===== src/rtl/mu_pkg.sv =====
// Shared types and constants for the memory-unit skid buffer.
package mu_pkg;

  typedef enum logic [1:0] {
    MU_SB_EMPTY = 2'd0,
    MU_SB_BUSY  = 2'd1,
    MU_SB_FULL  = 2'd2
  } mu_sb_state_e;

  localparam int MU_SB_DEPTH = 2;

endpackage


===== src/rtl/mu_skid_buffer_if.sv =====
// Ready/valid bus around mu_skid_buffer; the flush wire exists only when MU_SKID_FLUSH_EN is defined.
interface mu_skid_buffer_if import mu_pkg::*; #(
  parameter int WIDTH = 32
) ();

  logic                                 in_valid;
  logic                                 in_ready;
  logic [WIDTH-1:0]                     in_data;
  logic                                 out_valid;
  logic                                 out_ready;
  logic [WIDTH-1:0]                     out_data;
  logic [$clog2(MU_SB_DEPTH+1)-1:0]     occ;
`ifdef MU_SKID_FLUSH_EN
  logic                                 flush;
`endif

  modport master (
    output in_valid, in_data, out_ready,
`ifdef MU_SKID_FLUSH_EN
    output flush,
`endif
    input  in_ready, out_valid, out_data, occ
  );

  modport slave (
    input  in_valid, in_data, out_ready,
`ifdef MU_SKID_FLUSH_EN
    input  flush,
`endif
    output in_ready, out_valid, out_data, occ
  );

endinterface


===== src/rtl/mu_sb_reg.sv =====
// WIDTH-bit load-enabled register with synchronous active-high clear; bus form of the state flop.
module mu_sb_reg #(
  parameter int WIDTH = 32
) (
  input  logic             clk,
  input  logic             reset,
  input  logic             load,
  input  logic [WIDTH-1:0] d,
  output logic [WIDTH-1:0] q
);

  always_ff @(posedge clk) begin
    if (reset) begin
      q <= '0;
    end else if (load) begin
      q <= d;
    end
  end

endmodule


===== src/rtl/mu_skid_buffer.sv =====
// Two-entry ready/valid skid buffer: registered in_ready, one-cycle latency, in-order.
// Optional synchronous flush input enabled by defining MU_SKID_FLUSH_EN.
module mu_skid_buffer import mu_pkg::*; #(
  parameter int WIDTH = 32
) (
  input  logic              clk,
  input  logic              reset,
  mu_skid_buffer_if.slave   bus
);

  mu_sb_state_e     state;
  mu_sb_state_e     state_next;
  logic             accept;
  logic             pop;
  logic             load_main;
  logic             load_skid;
  logic             flush_now;
  logic [WIDTH-1:0] main_d;
  logic [WIDTH-1:0] main_q;
  logic [WIDTH-1:0] skid_q;

`ifdef MU_SKID_FLUSH_EN
  assign flush_now = bus.flush;
`else
  assign flush_now = 1'b0;
`endif

  // in_ready is a pure function of registered state, never of out_ready
  assign bus.in_ready  = !reset && (state != MU_SB_FULL) && !flush_now;
  assign bus.out_valid = (state != MU_SB_EMPTY);
  assign bus.out_data  = main_q;
  assign bus.occ       = state;

  assign accept = bus.in_valid & bus.in_ready;
  assign pop    = bus.out_valid & bus.out_ready;
  assign main_d = (state == MU_SB_FULL) ? skid_q : bus.in_data;

  always_ff @(posedge clk) begin
    if (reset) begin
      state <= MU_SB_EMPTY;
    end else begin
      state <= state_next;
    end
  end

  always_comb begin
    state_next = state;
    load_main  = 1'b0;
    load_skid  = 1'b0;
    case (state)
      MU_SB_EMPTY: begin
        if (accept) begin
          state_next = MU_SB_BUSY;
          load_main  = 1'b1;
        end
      end
      MU_SB_BUSY: begin
        if (accept && !pop) begin
          state_next = MU_SB_FULL;
          load_skid  = 1'b1;
        end else if (pop && !accept) begin
          state_next = MU_SB_EMPTY;
        end else if (accept && pop) begin
          load_main  = 1'b1;
        end
      end
      MU_SB_FULL: begin
        if (pop) begin
          state_next = MU_SB_BUSY;
          load_main  = 1'b1;
        end
      end
      default: state_next = MU_SB_EMPTY;
    endcase
    // Flush invalidates entries but leaves the data registers untouched
    if (flush_now) begin
      state_next = MU_SB_EMPTY;
      load_main  = 1'b0;
      load_skid  = 1'b0;
    end
  end

  mu_sb_reg #(.WIDTH(WIDTH)) u_main (
    .clk   (clk),
    .reset (reset),
    .load  (load_main),
    .d     (main_d),
    .q     (main_q)
  );

  mu_sb_reg #(.WIDTH(WIDTH)) u_skid (
    .clk   (clk),
    .reset (reset),
    .load  (load_skid),
    .d     (bus.in_data),
    .q     (skid_q)
  );

endmodule


===== src/flat_wrapper.sv =====
// flat-port wrapper written by rule: the top's interface ports become plain ports
module mu_skid_buffer_flat import mu_pkg::*;
#(
  parameter int WIDTH = 32
)
  (clk, reset, bus_in_valid, bus_in_data, bus_out_ready, bus_in_ready, bus_out_valid, bus_out_data, bus_occ);
  mu_skid_buffer_if #(.WIDTH(WIDTH)) bus_i ();
  input  logic clk;
  input  logic reset;
  input wire logic [$bits(bus_i.in_valid)-1:0] bus_in_valid;
  input wire logic [$bits(bus_i.in_data)-1:0] bus_in_data;
  input wire logic [$bits(bus_i.out_ready)-1:0] bus_out_ready;
  output wire logic [$bits(bus_i.in_ready)-1:0] bus_in_ready;
  output wire logic [$bits(bus_i.out_valid)-1:0] bus_out_valid;
  output wire logic [$bits(bus_i.out_data)-1:0] bus_out_data;
  output wire logic [$bits(bus_i.occ)-1:0] bus_occ;
  assign bus_i.in_valid = bus_in_valid;
  assign bus_i.in_data = bus_in_data;
  assign bus_i.out_ready = bus_out_ready;
  assign bus_in_ready = bus_i.in_ready;
  assign bus_out_valid = bus_i.out_valid;
  assign bus_out_data = bus_i.out_data;
  assign bus_occ = bus_i.occ;
  mu_skid_buffer #(.WIDTH(WIDTH)) u_core (.clk(clk), .reset(reset), .bus(bus_i));
endmodule

===== config.mk =====
export PLATFORM = asap7
export DESIGN_NAME = mu_skid_buffer_flat
export DESIGN_NICKNAME = d
export VERILOG_FILES = /design/src/rtl/mu_pkg.sv /design/src/rtl/mu_skid_buffer_if.sv /design/src/rtl/mu_sb_reg.sv /design/src/rtl/mu_skid_buffer.sv /design/src/flat_wrapper.sv
export SDC_FILE = /design/constraint.sdc
export NUM_CORES = 1
export LEC_CHECK = 0
export ABC_AREA = 1
export BUFFER_PORTS_ARGS = -buffer_cell BUFx2_ASAP7_75t_R
export CORE_AREA = 1 1 10.7 10.9
export CORNER = WC
export CTS_BUF_LIST = BUFx4_ASAP7_75t_R BUFx8_ASAP7_75t_R
export DETAILED_ROUTE_END_ITERATION = 10
export DIE_AREA = 0 0 11.7 11.9
export PLACE_DENSITY = 0.83
export SYNTH_ARGS = -nofsm -noshare
export SYNTH_HDL_FRONTEND = slang
export SYNTH_SLANG_ARGS = --single-unit

===== constraint.sdc =====
# times in ps, capacitances in fF
create_clock -name clk -period 822 [get_ports clk]
set_input_delay 164.4 -clock clk [delete_from_list [all_inputs] [get_ports clk]]
set_output_delay 164.4 -clock clk [all_outputs]
set_load 3 [all_outputs]

Word-level counts from Yosys, hierarchy flattened:

Cells that the tools add are included.

* div/mod/pow operators: 0
* bitwise logic cells: 2
* multiplexer cells: 14
* multipliers: 0
* reduce and logical (&&, ||, !) cells: 10
* equality and inequality tests: 6
* add/sub/neg operators: 0
* magnitude comparators: 0
* shift operators: 0

Operators by type and width (number)
* 32-bit 2-to-1 mux: 1
* 2-bit 2-to-1 mux: 4
* 1-bit 2-to-1 mux: 7
* 2-bit one-hot mux with 3 select lines: 1
* 1-bit logical AND: 4
* 2-bit by 1-bit inequality test with 1-bit output (second input constant): 2
* 1-bit zero test: 3
* 3-bit by 1-bit inequality test with 1-bit output (second input constant): 1
* 1-bit one-hot mux with 3 select lines: 1
* 3-bit AND reduction: 1
* 1-bit AND: 2
* 2-bit by 1-bit == test with 1-bit output (second input constant): 1
* 2-bit == test (second input constant): 1
* 2-bit zero test: 1
* 2-bit inequality test (second input constant): 1
* 2-bit nonzero test: 1

* memory bits (writable): 0
* latch bits: 0
* memory bits (read-only): 0
* word-level logic and storage cells: 35
* bits in registers: 66
* bits of input ports: 36
* memories kept: 0
* output and inout bits: 36

Depth between registers and ports, before layout:

Gate-level depths: netlist of the first run.

* word-level depth: 8
* gate-level depth with buffers: 7
* mapped depth without buffers: 6

Hierarchy:

From an unflattened synthesis of the first run, not the netlist that was laid out.

* cell total of the unflattened synthesis: 443
* area total of the unflattened synthesis: 61.280 µm²

By module, submodules not included
* mu_sb_reg: seq. area each 9.331 µm², cells an instance 172, area an instance 25.107 µm², times used 2
* mu_skid_buffer: seq. area each 0.583 µm², cells an instance 99, area an instance 11.066 µm², times used 1

Worst setup path after synthesis of the first run:

Ideal clock, no wire load.

* kind: in2out
* from: input port reset
* to: output port bus_in_ready
* path slack: 350.4 ps
* data required time: 657.6 ps
* stages: 3
* arrival time: 307.2 ps
* buffers on the path: 2
* cells stage by stage: BUFx2 -> BUFx3 -> NOR2x1

* word-level cells in the longest chain between the ends: 2

Ends and longest elaborated chain
* start: declaration: RTL line flat_wrapper.sv:9 `input logic reset;`
* 1-bit zero test: RTL line mu_skid_buffer.sv:29 `assign bus.in_ready = !reset && (state != MU_SB_FULL) && !flush_now;`
* 1-bit logical AND: RTL line mu_skid_buffer.sv:29
* end: declaration: RTL line flat_wrapper.sv:13 `output wire logic [$bits(bus_i.in_ready)-1:0] bus_in_ready;`

Every way passes these cells.

Worst setup path in the final report of the first run:

* from: register u_core.state[0] (netlist: u_core.bus.occ[0])
* to: output port bus_in_ready

* word-level cells in the longest chain between the ends: 2

Ends and longest elaborated chain
* start: declaration: RTL line mu_skid_buffer.sv:11 `mu_sb_state_e state;`
* start signal: assignment: RTL line mu_skid_buffer.sv:42 `state <= state_next;`
* 2-bit inequality test: RTL line mu_skid_buffer.sv:29
* 1-bit logical AND: RTL line mu_skid_buffer.sv:29

Every way passes these cells.

==> run_results.csv, run 1 <==
group,metric,value,unit
synth,synth_warnings,1,
grt,grt_pass1_vias,3646,
clock_network,clk_pin_slew,30,ps
sta,relSlewSlack,18.9,%
drt,drt_iter0_drc,58,
cells_and_area,antenna_cells,0,
synth,ys_seq_elements,66,
sta,setup_viol,0,
clock_network,holdBufCountCts,0,
critical_path,reg2reg_depth,6,
synth,ys_seq_area_share,35.5,%
critical_path,cp_data_required_time,658,ps
synth,netlist_instances,444,
cells_and_area,final_layout_size_suffix_gt1_share,20.2,%
critical_path,critPathSlowestCell,"INVx3",
place,place_hpwl,664,um
sta,tns,0,ps
worst_hold_path,hp-class,"flip-flop to flip-flop",
clock_network,clock_path_buffers,2,
die,placementRows,36,
synth,syn-cell-area,54.2,um2
die,pin_count,72,
synth,synth_nets,480,
clock_network,cts_tree,"built",
cells_and_area,layout_common_cells,"OAI21x1 (130), BUFx2 (72), INVx1 (67), NAND2x1 (67), DFFHQNx1 (65)",
cells_and_area,nNetsFinal,535,
critical_path,worstSetupEndpointType,"output port",
synth,netlist_top_cells_area,"DFFHQNx1 (35%), OAI21x1 (28%), NAND2x1 (11%), AOI21x1 (7.7%), NOR2x1 (5.5%)",
place,routabilityCongestion,0.512,
die,die_h,11.9,um
critical_path,cp.arrival,449,ps
drt,ant_nets,0,
drt,wl_m4,87,um
sta,layout_min_cycle_time,614,ps
status,outcome,"completed",
critical_path,critPathKind,"flip-flop to output port",
drt,wl_m3,455,um
grt,grt_pass1_wl,1590,um
die,die_x,11.7,um
drt,vias,3647,
drt,drt-m2-wl,339,um
drt,via_per_inst,6.36,
drt,wl_per_cell,1.62,um
critical_path,cp-start-kind,"flip-flop",
grt,grtUsageTotal,8.88,%
clock_network,h-tree-depth,3,
cells_and_area,final_core_util,64.9,%
flow_run,maxCapViolCount,0,
power,power.leakage,713,nW
critical_path,path_max_fanout,36,
power,power,0.174,mW
sta,clock_skew,4.64,ps
synth,yosys.area.top_type,"DFFHQNx1",
sta,rsz0062_at_grt,"false",
clock_network,clkLatencyLatePin,90,ps
synth,netlist-cell-type-count,17,
clock_network,root_buffer,"BUFx4",
sta,maxSlewViolCount,0,
drt,drc,0,
power,ir_drop,0.00115,V
synth,syn-mean-instance-area,0.122,um2
sta,tightest_slew,259,ps
cells_and_area,syn_to_final_growth,12.4,%
drt,detail_route.first_pass.iterations,3,
clock_network,cts-resized-gates,0,
die,initial_core_util,57.7,%
grt,grt_max_degree,41,
clock_network,cts_buffers,9,
grt,grt_overflow_total,0,
sta,hold_viol,0,
die,die_area,139,um2
drt,routed_wirelength,927,um
cells_and_area,fill_cells,520,
critical_path,max_stage_delay,114,ps
worst_hold_path,min_path_cells,3,
synth,yosysTopAreaCellShare,35.5,%
sta,clock.fmax,1.63,GHz
sta,finalCritPeriodShare,74.7,%
place,io_buffers,71,
clock_network,post-cts-setup-buffers,0,
critical_path,path_cells,"INVx3 > NOR2x2 > NOR2x1 > BUFx2",
power,p_per_area,2850,nW/um2
sta,fin_hold_ws,93.2,ps
cells_and_area,layout_commonest_cell,"OAI21x1",
die,core_area,94.0,um2
clock_network,cts_sinks,66,
## metrics by stage
stage / setup slack [ps] / area (um2) / instances
3_5_place_dp: 204 / 59.5 / 560
5_1_grt: 184 / 61.0 / 573
4_1_cts: 205 / 61.0 / 573
6_report: 208 / 61.0 / 573
2_1_floorplan: 350 / 54.2 / 444
3_3_place_gp: 213 / 59.5 / 560
## sequential cells by signal, indices dropped and copies added, names as in the netlist
signal,count
u_core.bus.occ,2
u_core.u_main.q,32
u_core.u_skid.q,32
## metal layers
layer / global-route usage [%] / part of all wire (%) / up-vias
M5: 3.60 / 4.7 / 0
M1: - / - / 1505
M3: 17.4 / 49 / 160
M2: 19.3 / 37 / 1928
M4: 3.24 / 9.4 / 54
M6: 0 / 0 / 0
M7: 0 / 0 / -
## critical path: cells and delay by family (launching register included)
kind          cells  cell delay (ps)
flops             1              113
simple gates      2               85
buf+inv           2              156
## cells in the mapped netlist
cell type and number:
BUFx2 23, INVx2 2, XOR2x2 1, AOI21x1 36, NAND3x1 1, BUFx6f 3
DFFHQNx1 66, INVx3 1, NOR2x2 1, AND2x2 1, MAJx2 1, OAI21x1 130
BUFx3 9, NOR2x1 34, NAND2x1 67, INVx1 67, OR2x2 1
## where the power goes
| group | switching (mW) | leakage, nW | total, mW | internal [mW] |
|---|---|---|---|---|
| clock network | 0.0241 | 24.8 | 0.0492 | 0.0251 |
| registers | 0.00283 | 173 | 0.0842 | 0.0812 |
| logic | 0.0271 | 516 | 0.0406 | 0.0130 |
| total | 0.0539 | 713 | 0.174 | 0.119 |
## final timing paths
kind / startpoint / to / slack [ps]
min: u_core.u_main.q[11]$_SDFFE_PP0P_ / u_core.u_main.q[11]$_SDFFE_PP0P_ / 93
min reg2reg: u_core.u_main.q[11]$_SDFFE_PP0P_ / u_core.u_main.q[11]$_SDFFE_PP0P_ / 93
max: u_core.bus.occ[0]$_SDFFE_PP0P_ / bus_in_ready / 208
max reg2reg: u_core.bus.occ[0]$_SDFFE_PP0P_ / u_core.u_main.q[4]$_SDFFE_PP0P_ / 247
## final cells by class
class | instances | area (um2) | share of cell area, %
clock buffer | 13 | 1.47 | 2.42
inverter | 70 | 3.12 | 5.12
multi-input combinational | 273 | 29.0 | 47.5
sequential | 66 | 19.3 | 31.6
tap | 72 | 2.10 | 3.44
timing repair buffer | 79 | 6.02 | 9.88
## cells by family (layout without fill, tap and decap cells)
group           after synthesis  count (layout)  share of synthesized area [%]
compound gates              166             166                           35.7
xor+xnor                      1               1                          0.296
fa+ha+maj                     1               1                          0.242
buf+inv                     105             162                           11.1
flops                        66              66                           35.5
simple gates                105             105                           17.2
Power figures use the tool's default switching activity.
==> run 2: changes to the inputs <==
--- a/config.mk
+++ b/config.mk
@@ -7,12 +7,12 @@
 export LEC_CHECK = 0
 export ABC_AREA = 1
 export BUFFER_PORTS_ARGS = -buffer_cell BUFx2_ASAP7_75t_R
-export CORE_AREA = 1 1 10.7 10.9
+export CORE_AREA = 1 1 10.8 11
 export CORNER = WC
 export CTS_BUF_LIST = BUFx4_ASAP7_75t_R BUFx8_ASAP7_75t_R
 export DETAILED_ROUTE_END_ITERATION = 10
-export DIE_AREA = 0 0 11.7 11.9
-export PLACE_DENSITY = 0.83
+export DIE_AREA = 0 0 11.8 12
+export PLACE_DENSITY = 0.82
 export SYNTH_ARGS = -nofsm -noshare
 export SYNTH_HDL_FRONTEND = slang
 export SYNTH_SLANG_ARGS = --single-unit
==> constraint.sdc (replaced) <==
# times in ps, capacitances in fF
create_clock -name clk -period 606 [get_ports clk]
set_input_delay 121.2 -clock clk [delete_from_list [all_inputs] [get_ports clk]]
set_output_delay 121.2 -clock clk [all_outputs]
set_load 3 [all_outputs]
==> run 2 against run 1 <==
  * Final cell count increased by 1.2%
  * Sequential share of layout area decreased by 0.36 points
  * Register-to-register slack got worse by 120 ps
  * Power increased by 40%
  * Largest power group unchanged
  * Worst hold slack got worse by 34 ps
  * Critical path depth decreased by 1
  * Global-route usage decreased by 0.14 points
  * Clock power increased by 51%
  * Combinational power increased by 38%
  * Largest cell class unchanged
==> run_results.csv, run 2 (synthesis results as in run 1) <==
group,metric,value,unit
die,die_h,12,um
critical_path,max_stage_delay,168,ps
place,io_buffers,71,
die,core_area,95.0,um2
sta,fin_hold_ws,59.6,ps
power,power.leakage,727,nW
grt,grt_pass1_vias,3713,
die,initial_core_util,57.1,%
drt,routed_wirelength,938,um
worst_hold_path,min_from,"bus_in_data[27]",
cells_and_area,syn_to_final_growth,13.7,%
cells_and_area,layout_common_cells,"OAI21x1 (130), BUFx2 (74), INVx1 (67), NAND2x1 (67), DFFHQNx1 (65)",
cells_and_area,final_layout_size_suffix_gt1_share,21.3,%
critical_path,startpoint,"u_core.bus.occ[1]$_SDFFE_PP0P_",
critical_path,cp_data_required_time,485,ps
cells_and_area,antenna_cells,0,
power,power,0.244,mW
drt,drc,0,
place,post-place-ws,129,ps
die,placementRows,36,
sta,tns,0,ps
clock_network,holdBufCountCts,0,
die,die_x,11.8,um
sta,finalCritPeriodShare,81.7,%
power,p_per_area,3950,nW/um2
clock_network,cts_buffers,9,
drt,vias,3666,
status,outcome,"completed",
sta,timing.final.ws_setup,111,ps
grt,grtUsageTotal,8.73,%
critical_path,cp.arrival,374,ps
clock_network,cts_tree,"built",
sta,clock_skew,5.39,ps
critical_path,critPathKind,"flip-flop to output port",
critical_path,r2r-start,"u_core.bus.occ[0]$_SDFFE_PP0P_",
cells_and_area,nNetsFinal,539,
grt,grt_overflow_total,0,
sta,maxSlewViolCount,0,
critical_path,cp-start-kind,"flip-flop",
worst_hold_path,hp-class,"input port to flip-flop",
place,routabilityCongestion,0.511,
sta,relSlewSlack,17.7,%
sta,setup_viol,0,
die,pin_count,72,
critical_path,worstSetupEndpointType,"output port",
drt,drt_iter0_drc,49,
cells_and_area,fill_cells,535,
sta,tightest_slew,263,ps
grt,grt_pass1_wl,1630,um
clock_network,post-cts-setup-buffers,0,
critical_path,critPathSlowestCell,"DFFHQNx3",
drt,ant_nets,0,
drt,wl_per_cell,1.62,um
clock_network,cts_sinks,66,
sta,hold_viol,0,
die,die_area,142,um2
drt,detail_route.first_pass.iterations,3,
critical_path,worst-path-buf-inv,1,
place,place_hpwl,668,um
clock_network,cts-resized-gates,0,
clock_network,clk_pin_slew,32,ps
clock_network,clock_path_buffers,2,
grt,grt_max_degree,66,
clock_network,h-tree-depth,3,
sta,clock.fmax,2.02,GHz
power,ir_drop,0.00140,V
cells_and_area,multi_input_comb_area,29.0,um2
critical_path,path_cells,"NOR2x2 > NOR2x1 > BUFx2",
clock_network,root_buffer,"BUFx4",
sta,rsz0062_at_grt,"false",
flow_run,maxCapViolCount,0,
drt,via_per_inst,6.32,
critical_path,crit_family,"flip-flops",
critical_path,path_max_fanout,17,
cells_and_area,final_core_util,64.9,%
cells_and_area,layout_commonest_cell,"OAI21x1",
sta,layout_min_cycle_time,495,ps
clock_network,clkLatencyLatePin,90,ps
cells_and_area,regArea,19.3,um2
==> run 2: cell types whose count changed in the layout (fill, tap and decap cells not counted) <==
| cell | previous run | this run |
|---|---|---|
| BUFx5 | 1 | 4 |
| BUFx8 | 2 | 3 |
| BUFx2 | 72 | 74 |
| INVx2 | 2 | 4 |
| BUFx3 | 3 | 2 |
==> run 2: area by class of cell <==
| class | instances | area share (%) |
|---|---|---|
| clock buffer | 14 | 2.67 |
| inverter | 70 | 5.06 |
| tap | 72 | 3.41 |
| clock inverter | 2 | 0.189 |
| timing repair buffer | 83 | 10.4 |
| sequential | 66 | 31.3 |
| multi-input combinational | 273 | 47.0 |
==> run 2: worst reg2reg max path: stages (launching register included) <==
cell      delay [ps]
DFFHQNx1         112
INVx3             61
NOR2x2            42
INVx2             23
BUFx2            136
OAI21x1           48
NAND2x1           33
AOI21x1           18
==> run 2: worst paths after layout <==
| path | to | cells after the start | slack, ps |
|---|---|---|---|
| setup reg to reg | u_core.u_main.q[7]$_SDFFE_PP0P_ | 7 | 123 |
| setup / recovery | bus_in_ready | 3 | 111 |
| hold reg to reg | u_core.u_main.q[8]$_SDFFE_PP0P_ | 3 | 93 |
| hold / removal | u_core.u_skid.q[27]$_SDFFE_PP0P_ | 3 | 60 |
==> run 2: routing by layer <==
layer	GRT usage (%)	routed length [um]
M2	19.3	357
M3	16.8	457
M7	0	0
M5	3.94	47
M4	2.92	75
M6	0	0
==> run 2: power by group <==
group	total (mW)	switching (mW)	internal, mW
Clock	0.0741	0.0351	0.0390
Combinational	0.0559	0.0373	0.0181
Sequential	0.114	0.00343	0.110
Total	0.244	0.0758	0.167
==> run 2: metrics by stage <==
stage          instance area [um2]  instances
2_1_floorplan                 54.2        444
5_1_grt                       61.7        580
3_5_place_dp                  59.9        564
3_3_place_gp                  59.9        564
4_1_cts                       61.7        580
6_report                      61.7        580
==> run 3: changes to the inputs <==
==> constraint.sdc (replaced) <==
# times in ps, capacitances in fF
create_clock -name clk -period 460 [get_ports clk]
set_input_delay 92 -clock clk [delete_from_list [all_inputs] [get_ports clk]]
set_output_delay 92 -clock clk [all_outputs]
set_load 3 [all_outputs]
==> run 3 against run 2 <==
  * Final cell count increased by 0.69%
  * First-iteration DRC count up 90%
  * Sequential power rose by 31%
  * Critical endpoint is now bus_out_valid
  * Largest cell class unchanged
  * Via count rose by 2.2%
  * Clock-buffer cell count is 1 higher
  * Critical path depth did not move
  * Utilization up 0.71 points
==> run_results.csv, run 3 (synthesis results as in run 1) <==
group,metric,value,unit
drt,wl_per_cell,1.63,um
sta,hold_viol,0,
sta,setup_viol,0,
die,die_x,11.8,um
critical_path,cp_data_required_time,368,ps
place,io_buffers,71,
clock_network,holdBufCountCts,0,
critical_path,cp-start-kind,"flip-flop",
power,p_comb_share,22.8,%
clock_network,clkLatencyLatePin,89,ps
drt,drc,0,
cells_and_area,final_layout_size_suffix_gt1_share,21.9,%
die,die_h,12,um
critical_path,reg2reg_depth,7,
critical_path,cp.arrival,353,ps
power,p_sw_share,30.2,%
sta,maxSlewViolCount,0,
drt,via_per_inst,6.42,
die,die_area,142,um2
sta,tns,0,ps
sta,fin_hold_ws,31.9,ps
die,core_area,95.0,um2
clock_network,clock_path_buffers,2,
power,power,0.329,mW
clock_network,cts_buffers,9,
cells_and_area,final_core_util,65.6,%
drt,routed_wirelength,953,um
cells_and_area,antenna_cells,0,
drt,vias,3747,
drt,detail_route.first_pass.iterations,3,
grt,grt_pass1_vias,3610,
sta,layout_min_cycle_time,445,ps
cells_and_area,layout_common_cells,"OAI21x1 (130), BUFx2 (76), INVx1 (67), NAND2x1 (67), DFFHQNx1 (65)",
clock_network,cts_tree,"built",
clock_network,cts_sinks,66,
critical_path,reg2reg_slack,19,ps
cells_and_area,layout_commonest_cell,"OAI21x1",
sta,finalCritPeriodShare,96.8,%
sta,relSlewSlack,30.6,%
power,power.leakage,745,nW
clock_network,root_buffer,"BUFx4",
power,ir_drop,0.00214,V
place,place_hpwl,675,um
power,p_switching,0.0993,mW
critical_path,worstSetupEndpointType,"output port",
power,clkPwrFrac,31.8,%
die,initial_core_util,57.1,%
worst_hold_path,hold_end,"u_core.u_skid.q[0]$_SDFFE_PP0P_",
grt,grt_max_degree,42,
critical_path,path_max_fanout,29,
power,pwr-share-seq,45.4,%
place,routabilityCongestion,0.510,
grt,grtUsageTotal,8.74,%
drt,ant_nets,0,
cells_and_area,finalNonFillerCells,584,
flow_run,maxCapViolCount,0,
sta,tightest_slew,222,ps
critical_path,r2r-start,"u_core.bus.occ[0]$_SDFFE_PP0P_",
clock_network,h-tree-depth,3,
power,cellInternalPower,0.229,mW
worst_hold_path,hp-class,"input port to flip-flop",
die,placementRows,36,
die,pin_count,72,
critical_path,r2r_end,"u_core.u_main.q[28]$_SDFFE_PP0P_",
clock_network,clk_pin_slew,32,ps
place,placed_cells,566,
cells_and_area,nNetsFinal,543,
worst_hold_path,min_from,"bus_in_data[0]",
worst_hold_path,min_path_cells,3,
sta,clock_skew,5.07,ps
sta,rsz0062_at_grt,"false",
critical_path,critPathKind,"flip-flop to output port",
grt,grt_pass1_wl,1630,um
sta,clock.fmax,2.25,GHz
status,outcome,"completed",
cells_and_area,syn_to_final_growth,14.9,%
grt,grt_overflow_total,0,
drt,drt_iter0_drc,93,
power,p_per_area,5280,nW/um2
==> run 3: worst max-delay path: stages, from the launching register on <==
cell and delay, ps:
DFFHQNx3 135, BUFx12f 56, NAND2x1 28, BUFx2 39
==> run 3: worst max path at each step <==
stage                                        start                               end  slack [ps]  cells after the start
floorplan           u_core.bus.occ[0]$_SDFFE_PP0P_   u_core.u_main.q[0]$_SDFFE_PP0P_         103                      7
global placement    u_core.bus.occ[0]$_SDFFE_PP0P_  u_core.u_main.q[27]$_SDFFE_PP0P_          20                      7
detailed placement  u_core.bus.occ[0]$_SDFFE_PP0P_  u_core.u_main.q[27]$_SDFFE_PP0P_          14                      7
CTS                 u_core.bus.occ[1]$_SDFFE_PP0P_                     bus_out_valid         0.9                      3
global route        u_core.bus.occ[0]$_SDFFE_PP0P_                      bus_in_ready           1                      4
finish              u_core.bus.occ[1]$_SDFFE_PP0P_                     bus_out_valid          15                      3
==> run 3: layer usage <==
layer / wire (um) / vias up / track usage [%] / share of wire [%]
M6: 0 / 0 / 0 / 0
M1: - / 1524 / - / -
M3: 453 / 187 / 16.7 / 48
M7: 0 / - / 0 / 0
M4: 91 / 51 / 2.57 / 9.5
M5: 45 / 0 / 3.68 / 4.7
M2: 363 / 1985 / 19.9 / 38
==> run 3: layout make-up <==
type	count	area [um2]
clock buffer	15	1.90
timing repair buffer	87	6.90
multi-input combinational	273	29.0
sequential	66	19.3
tap	72	2.10
clock inverter	1	0.0583
fill	542	32.7
inverter	70	3.13
==> run 3: per-stage QoR <==
stage | instance area, um2 | setup slack, ps
global placement | 60.1 | 20.2
CTS | 62.1 | 0.893
detailed placement | 60.1 | 13.7
global route | 62.3 | 1.46
finish | 62.3 | 14.6
floorplan | 54.2 | 103
==> run 3: repair_timing <==
item / 4_1_cts / 5_1_grt
pin swaps: 0 / 0
setup buffers: 0 / 2
hold endpoints to repair: 0 / 0
setup endpoints to repair: 2 / 17
resized for setup: 2 / 2
==> run 3: power groups by stage <==
stage                     Clock (mW)  Combinational, mW  Sequential (mW)
final                          0.105             0.0752            0.149
after global routing           0.110             0.0794            0.149
after detailed placement           0             0.0743            0.154
after global placement             0             0.0739            0.154
after CTS                      0.106             0.0746            0.149
after floorplan                    0             0.0600            0.154
